### config.mk
export PLATFORM = ihp-sg13g2
export DESIGN_NAME = uart_tx_axis_fifo_flat
export DESIGN_NICKNAME = d
export VERILOG_FILES = /design/src/rtl/uart_tx_axis_fifo_if.sv /design/src/rtl/uart_tx_axis_fifo.sv /design/src/flat_wrapper.sv
export SDC_FILE = /design/constraint.sdc
export NUM_CORES = 1
export LEC_CHECK = 0
export BUFFER_PORTS_ARGS = -buffer_cell sg13g2_buf_4
export CORE_UTILIZATION = 61
export CTS_CLUSTER_SIZE = 7
export DETAILED_ROUTE_END_ITERATION = 16
export GPL_TIMING_DRIVEN = 0
export PLACE_DENSITY = 0.79
export SLEW_MARGIN = 20
export SYNTH_ARGS = -nofsm -noshare
export SYNTH_HDL_FRONTEND = slang
export SYNTH_SLANG_ARGS = --single-unit
### constraint.sdc
create_clock -name aclk -period 2.1 [get_ports aclk]
set_input_delay 0.21 -clock aclk [delete_from_list [all_inputs] [get_ports aclk]]
set_output_delay 0.21 -clock aclk [all_outputs]
set_load 0.005 [all_outputs]
### src/rtl/uart_tx_axis_fifo_if.sv
// AXI-Stream byte channel between the producer, the FIFO and the UART transmitter.
// The master drives data and valid; the slave answers with ready.
interface uart_tx_axis_fifo_if #(
    parameter int DATA_WIDTH = 8
);
    logic [DATA_WIDTH-1:0] tdata;
    logic                  tvalid;
    logic                  tready;

    modport master (
        output tdata,
        output tvalid,
        input  tready
    );

    modport slave (
        input  tdata,
        input  tvalid,
        output tready
    );
endinterface

### src/rtl/uart_tx_axis_fifo.sv
// First-word-fall-through elastic buffer ahead of the UART transmitter.
// Pointers carry a wrap bit, so occupancy is a plain modular subtraction.
module uart_tx_axis_fifo #(
    parameter int DATA_WIDTH          = 8,
    parameter int DEPTH               = 16,
    parameter int ALMOST_EMPTY_THRESH = 0,
    parameter int ALMOST_FULL_THRESH  = DEPTH - 2,
    localparam int AW                 = $clog2(DEPTH)
) (
    input  logic                   aclk,
    input  logic                   reset,
    input  logic                   flush,
    uart_tx_axis_fifo_if.slave     s_axis,
    uart_tx_axis_fifo_if.master    m_axis,
    output logic                   fifo_almost_empty,
    output logic                   fifo_almost_full,
    output logic [AW:0]            fifo_count
);

    localparam logic [AW:0] DEPTH_C = (AW + 1)'(DEPTH);
    localparam logic [AW:0] AE_C    = (AW + 1)'(ALMOST_EMPTY_THRESH);
    localparam logic [AW:0] AF_C    = (AW + 1)'(ALMOST_FULL_THRESH);

    logic [DATA_WIDTH-1:0] mem_q [DEPTH];

    logic [AW:0] wr_ptr_q;
    logic [AW:0] wr_ptr_d;
    logic [AW:0] rd_ptr_q;
    logic [AW:0] rd_ptr_d;
    logic [AW:0] count;

    logic full;
    logic empty;
    logic wr_en;
    logic rd_en;

    assign count = wr_ptr_q - rd_ptr_q;
    assign full  = (count == DEPTH_C);
    assign empty = (count == '0);

    assign s_axis.tready = !full;
    assign m_axis.tvalid = !empty;
    assign m_axis.tdata  = mem_q[rd_ptr_q[AW-1:0]];

    assign fifo_count        = count;
    assign fifo_almost_empty = (count <= AE_C);
    assign fifo_almost_full  = (count >= AF_C);

    assign wr_en = s_axis.tvalid && !full;
    assign rd_en = m_axis.tready && !empty;

    // Flush beats any concurrent handshake: both pointers return to zero.
    always_comb begin
        wr_ptr_d = wr_ptr_q;
        rd_ptr_d = rd_ptr_q;
        if (flush) begin
            wr_ptr_d = '0;
            rd_ptr_d = '0;
        end else begin
            if (wr_en) wr_ptr_d = wr_ptr_q + 1'b1;
            if (rd_en) rd_ptr_d = rd_ptr_q + 1'b1;
        end
    end

    always_ff @(posedge aclk or posedge reset) begin
        if (reset) begin
            wr_ptr_q <= '0;
            rd_ptr_q <= '0;
        end else begin
            wr_ptr_q <= wr_ptr_d;
            rd_ptr_q <= rd_ptr_d;
        end
    end

    // Storage is deliberately left out of reset.
    always_ff @(posedge aclk) begin
        if (wr_en && !flush) begin
            mem_q[wr_ptr_q[AW-1:0]] <= s_axis.tdata;
        end
    end

endmodule
### src/flat_wrapper.sv
// flat-port wrapper written by rule: the top's interface ports become plain ports
module uart_tx_axis_fifo_flat 
#(
    parameter int DATA_WIDTH          = 8,
    parameter int DEPTH               = 16,
    parameter int ALMOST_EMPTY_THRESH = 0,
    parameter int ALMOST_FULL_THRESH  = DEPTH - 2,
    localparam int AW                 = $clog2(DEPTH)
)
  (aclk, reset, flush, fifo_almost_empty, fifo_almost_full, fifo_count, s_axis_tdata, s_axis_tvalid, s_axis_tready, m_axis_tdata, m_axis_tvalid, m_axis_tready);
  uart_tx_axis_fifo_if #(.DATA_WIDTH(DATA_WIDTH)) s_axis_i ();
  uart_tx_axis_fifo_if #(.DATA_WIDTH(DATA_WIDTH)) m_axis_i ();
  input  logic aclk;
  input  logic reset;
  input  logic flush;
  output logic fifo_almost_empty;
  output logic fifo_almost_full;
  output logic [AW:0] fifo_count;
  input wire logic [$bits(s_axis_i.tdata)-1:0] s_axis_tdata;
  input wire logic [$bits(s_axis_i.tvalid)-1:0] s_axis_tvalid;
  output wire logic [$bits(s_axis_i.tready)-1:0] s_axis_tready;
  output wire logic [$bits(m_axis_i.tdata)-1:0] m_axis_tdata;
  output wire logic [$bits(m_axis_i.tvalid)-1:0] m_axis_tvalid;
  input wire logic [$bits(m_axis_i.tready)-1:0] m_axis_tready;
  assign s_axis_i.tdata = s_axis_tdata;
  assign s_axis_i.tvalid = s_axis_tvalid;
  assign s_axis_tready = s_axis_i.tready;
  assign m_axis_tdata = m_axis_i.tdata;
  assign m_axis_tvalid = m_axis_i.tvalid;
  assign m_axis_i.tready = m_axis_tready;
  uart_tx_axis_fifo #(.DATA_WIDTH(DATA_WIDTH), .DEPTH(DEPTH), .ALMOST_EMPTY_THRESH(ALMOST_EMPTY_THRESH), .ALMOST_FULL_THRESH(ALMOST_FULL_THRESH)) u_core (.aclk(aclk), .reset(reset), .flush(flush), .s_axis(s_axis_i), .m_axis(m_axis_i), .fifo_almost_empty(fifo_almost_empty), .fifo_almost_full(fifo_almost_full), .fifo_count(fifo_count));
endmodule
==> results of run 1 <==
## state kept, by name (all words and copies together) (netlist names)
register         flops
u_core.mem_q       128
u_core.rd_ptr_q      5
u_core.wr_ptr_q      5
## final cells by class
class	instances	area (µm²)	area share
Sequential cell	138	6760	0.441
Multi-Input combinational cell	268	4900	0.320
Clock buffer	49	1500	0.0981
Tie cell	128	929	0.0606
Timing Repair Buffer	56	628	0.0410
Buffer	50	490	0.0320
Inverter	11	59.9	0.00391
Clock inverter	10	54.4	0.00355
## per-stage QoR
step / util / hold WS [ps] / std cells
2_1_floorplan: - / 299 / 597
3_3_place_gp: 0.682 / 308 / 618
3_5_place_dp: 0.691 / 309 / 643
4_1_cts: 0.772 / 99.4 / 703
5_1_grt: 0.777 / 98.9 / 710
6_report: 0.777 / 120 / 710
## power by group
part	total, mW	internal, mW	switching [mW]
Combinational	1.28	0.798	0.485
Sequential	3.94	3.86	0.0791
Clock	3.23	2.27	0.965
## Yosys cell counts, types with 4 or more instances
cell type  number  area [µm²]
buf_1          28         203
buf_2          13         118
buf_4           9         131
dfrbpq_1      138        6760
inv_1          11        59.9
mux2_1        128        2320
mux4_1         40        1520
nand2_1        16         116
nand2b_1        4        36.3
nor2_1         17         123
nor3_1         11        99.8
xnor2_1        15         218
## cell families (layout without fill, tap and decap cells)
logic type / Yosys count / count (layout) / share of synthesized area
AOI/OAI and AO/OA: 6 / 6 / 0.00534
xor gates and xnor gates: 17 / 17 / 0.0202
buffers and inverters: 63 / 176 / 0.0457
DFF: 138 / 138 / 0.553
muxes: 168 / 168 / 0.314
other: 1 / 128 / 0.000593
and+or+nand+nor: 77 / 77 / 0.0610
## routing by layer
metal | share of wire | routed length (µm)
Metal2 | 0.55 | 13000
Metal3 | 0.41 | 9510
Metal4 | 0.043 | 1000
Metal5 | 0 | 0
## layout by cell type, fill, tap and decap left out
cell      count
xnor2_1      15
a221oi_1      1
mux4_1       40
xor2_1        2
buf_2        19
o21ai_1       3
and2_1        2
nor4_1        2
and3_2        2
or3_1         1
tiehi       128
dfrbpq_1    138
nand2_1      16
nor2b_2       1
nand2b_2      1
buf_4        32
buf_1        50
nand4_1       1
nand3_1       3
inv_1        21
nand2b_1      4
nor2b_1       2
buf_8        38
or4_1         1
mux2_1      128
a21oi_2       1
nor4_2        3
nor3_2        3
nor2_1       17
nor2_2        1
nor3_1       11
or2_1         2
buf_16       16
nand3b_1      2
and3_1        2
a21oi_1       1
## path summary, 6_finish.rpt
check	from	endpoint	slack (ps)
setup / recovery	u_core.rd_ptr_q[1]	fifo_almost_full	90
hold / removal	reset	u_core.rd_ptr_q[3]	120
setup reg to reg	u_core.rd_ptr_q[1]	u_core.mem_q[7][5]	130
hold reg to reg	u_core.mem_q[14][6]	u_core.mem_q[14][6]	310
max in group asynchronous	reset	u_core.rd_ptr_q[0]	1670
min in group aclk	s_axis_tdata[6]	u_core.mem_q[10][6]	120
## what timing repair did
action	4_1_cts	5_1_grt
setup endpoints to repair	22	17
pin swaps	1	6
resized for setup	10	10
setup buffers	1	9
==> impl_metrics.ini, run 1 <==
[global_route]
grt_first_pass_wirelength_mm = 35.4
grt_use_metal3 = 0.151
grt.total_usage = 0.105
grt_pass1_vias = 4573
grtUsagemetal4 = 0.0115
metal2_usage = 0.273
grt_start_max_net_pins = 17
gr-total-overflow = 0
busiest_layer = Metal2
antenna_found_initial = 0

[critical_path]
slowest_stage = a221oi_1
required_ps = 1890
path_depth = 10
worst-r2r-cell-count = 12
cp_num_buf_inv = 3
cp_top_family = simple AND/OR/NAND/NOR gates
critPathMaxFanout = 8
max_stage_delay_ps = 230
end_kind = output port
path_class = register to output port
cp.arrival_ps = 1800
crit_top_cell = buf_4
crit_path_cell_trace = buf_8 > buf_4 > nand2b_2 > a221oi_1 > or3_1 > nand2_1 > xnor2_1 > and3_1 > or2_1 > buf_4
worstSetupStartpointType = register

[cts]
clk_pin_slew_ps = 20
cts_made_buffers = 49
cts_tree = built
cts-root-buf = buf_8
clk_latency_ps = 370
clk_path_buf_depth = 3
clock-sinks = 138
htree_levels = 5
postCtsHoldBufs = 0

[cells_and_area]
fin_area_mm2 = 0.0153
area_growth_pct = 25.3
nFillCells = 717
diodes = 0
fin_nets = 715
layout-drive-gt1-share = 0.165

[sta]
drv_fanout = 1
finalWorstSetupSlack_ps = 92.6
finalSetupViolations = 0
setup-tns-final_ps = 0
timing.fmax_mhz = 498
period_share = 0.956
max-slew-margin-rel = 0.842
worst_slew_pin_slew_ps = 396
finalHoldViolCount = 0
min_period_ps = 2010
slew_viol_final = 0
finClkSkew_ps = 9.63

[floorplan]
die_h_um = 177
placementRows = 37
die_area_mm2 = 0.0312
fp.dieW_um = 177
core_area_mm2 = 0.0197
nWellTaps = 0
io_pins = 30
initial_core_util = 0.620

[placed_design]
io_buffers = 21
hpwl_mm = 15.8
dpl-instance-area_mm2 = 0.0136
place_ws_ps = -228
gp_congestion = 0.452

[flow_run]
maxCapViolations = 0

[detailed_routing]
drt_iter0_markers = 277
vias = 4288
wire_per_inst_um = 33.0
drcViolationCount = 0
postRouteAntennaNets = 0
wl_mm = 23.5
drtPass1Iterations = 4
vias_per_cell = 6.04

[power]
p_per_area_mw_per_mm2 = 552
ir_drop_mv = 5.74
totalPowerFinal_mw = 8.46
p_leak_nw = 400

[synthesis]
ys_seq_elements = 138
netlist_instances = 470
synthesis.area_mm2 = 0.0122
synth_flop_cell = dfrbpq_1
ys_seq_area_frac = 0.553
yosys.cell_types.count = 35
avgSynthCellArea_um2 = 26.0
yosys_warnings = 1

[status]
violations = max-fanout violations
outcome = finished, violations left

[min_path]
hold_path_class = input pin to async pin
Power figures use the tool's default switching activity.
==> run 2: changes to the inputs <==
--- a/config.mk
+++ b/config.mk
@@ -11,6 +11,7 @@
 export DETAILED_ROUTE_END_ITERATION = 16
 export GPL_TIMING_DRIVEN = 0
 export PLACE_DENSITY = 0.79
+export RECOVER_POWER = 25
 export SLEW_MARGIN = 20
 export SYNTH_ARGS = -nofsm -noshare
 export SYNTH_HDL_FRONTEND = slang
==> run 2 against run 1 <==
- the run still ends with max-fanout violations unresolved
- critical path depth stayed put
- worst hold slack got worse by 0.81 ps
- die area did not move
- routed wire length barely moved
- maximum frequency hardly changed
- flip-flop and latch count did not move
- design area is 0.18% lower
- global-route usage stayed put
- clock skew hardly changed
- critical path type unchanged
- largest power group unchanged
==> impl_metrics.ini, run 2 (synthesis gave the netlist of run 1 again) <==
[critical_path]
worst-r2r-cell-count = 12
slowest_stage = a221oi_1
max_stage_delay_ps = 230
cp_top_family = simple AND/OR/NAND/NOR gates
cp.arrival_ps = 1800
crit_path_cell_trace = buf_8 > buf_4 > nand2b_2 > a221oi_1 > or3_1 > nand2_1 > xnor2_1 > and3_1 > or2_1 > buf_4
reg2reg_slack_ps = 120
r2r-start = u_core.rd_ptr_q[1]
required_ps = 1890
path_class = register to output port
end_kind = output port
crit_top_cell = buf_4
cp_num_buf_inv = 3
path_depth = 10
critPathMaxFanout = 8
r2r_end = u_core.mem_q[7][5]
worstSetupStartpointType = register

[floorplan]
die_h_um = 177
core_area_mm2 = 0.0197
fp.dieW_um = 177
io_pins = 30
placementRows = 37
nWellTaps = 0
die_area_mm2 = 0.0312
initial_core_util = 0.620

[sta]
max-slew-margin-rel = 0.845
drv_fanout = 1
timing.fmax_mhz = 498
whs_ps = 119
worst_slew_pin_slew_ps = 387
period_share = 0.956
finalSetupViolations = 0
finClkSkew_ps = 10.1
finalHoldViolCount = 0
slew_viol_final = 0
min_period_ps = 2010

[detailed_routing]
drcViolationCount = 0
wire_per_inst_um = 33.0
postRouteAntennaNets = 0
vias = 4326
vias_per_cell = 6.09
drtPass1Iterations = 4
drt_iter0_markers = 254
wl_mm = 23.5

[cts]
clock-sinks = 138
cts-root-buf = buf_8
cts_made_buffers = 49
clk_pin_slew_ps = 30
cts_tree = built
htree_levels = 5
postCtsHoldBufs = 0
clk_latency_ps = 370
clk_path_buf_depth = 3

[cells_and_area]
multi_input_area_mm2 = 0.00489
largest_reg_flops = 128
layout.cells.non_filler = 710
regArea_mm2 = 0.00676
final_common_cell = dfrbpq_1
fin_area_mm2 = 0.0153
layout-drive-gt1-share = 0.152
final_cell_mix = dfrbpq_1, mux2_1, tiehi
area_growth_pct = 25.1
nFillCells = 721
diodes = 0
fin_nets = 715

[power]
p_per_area_mw_per_mm2 = 552
totalPowerFinal_mw = 8.45
ir_drop_mv = 5.74
p_leak_nw = 400

[global_route]
grt_start_max_net_pins = 17
grt_pass1_vias = 4573
antenna_found_initial = 0
grt_first_pass_wirelength_mm = 35.4
gr-total-overflow = 0
grt.total_usage = 0.105

[min_path]
worstHoldPathCells = 2
hold_start = s_axis_tdata[6]
hold_path_class = input pin to register
hold_end = u_core.mem_q[10][6]

[placed_design]
hpwl_mm = 15.8
gp_congestion = 0.452
place_inst = 643
io_buffers = 21
dpl-instance-area_mm2 = 0.0136

[status]
violations = max-fanout violations
outcome = finished, violations left

[flow_run]
maxCapViolations = 0
## run 2: changes by cell type in the layout (fill, tap and decap cells not counted), sizes merged
cell	change
buf	-3
dlygate4sd2	+3
## run 2: worst max-delay path by stage
| stage | slack [ps] | from | end |
|---|---|---|---|
| 6_report | 90 | u_core.rd_ptr_q[1] | fifo_almost_full |
| 5_1_grt | -6 | u_core.rd_ptr_q[1] | fifo_almost_full |
| 3_3_place_gp | 390 | u_core.rd_ptr_q[1] | u_core.mem_q[6][5] |
| 3_5_place_dp | -230 | u_core.rd_ptr_q[0] | u_core.mem_q[7][5] |
| 2_1_floorplan | 630 | u_core.rd_ptr_q[1] | u_core.mem_q[6][0] |
| 4_1_cts | 3 | u_core.rd_ptr_q[1] | m_axis_tvalid |
## run 2: layout make-up
cell class	instances	share of cell area
Sequential cell	138	0.442
Multi-Input combinational cell	268	0.320
Clock buffer	49	0.0983
Tie cell	128	0.0607
Timing Repair Buffer	56	0.0410
Buffer	50	0.0309
Inverter	11	0.00391
Clock inverter	10	0.00356
## run 2: where the power goes
group          switching, mW  internal (mW)  total, mW
sequential            0.0783           3.86       3.94
combinational          0.483          0.794       1.28
clock                  0.967           2.27       3.24
## run 2: timing repair
item / CTS / global route
endpoints found under the setup margin: 22 / 17
pin swaps: 1 / 6
gates resized for setup: 10 / 10
setup buffers: 1 / 9
## run 2: through the flow
stage / setup TNS (ps) / util / setup WS [ps]
6_report: 0 / 0.775 / 91.9
5_1_grt: -8.94 / 0.775 / -6.02
2_1_floorplan: 0 / - / 627
3_5_place_dp: -1570 / 0.691 / -228
4_1_cts: 0 / 0.772 / 2.85
3_3_place_gp: 0 / 0.682 / 390
## run 2: routing by layer
layer,vias to the layer above,wire length (µm),global-route usage
Metal3,109,9530,0.151
Metal4,0,982,0.0115
Metal2,2032,12900,0.273
Metal1,2185,-,-
Metal5,-,0,0
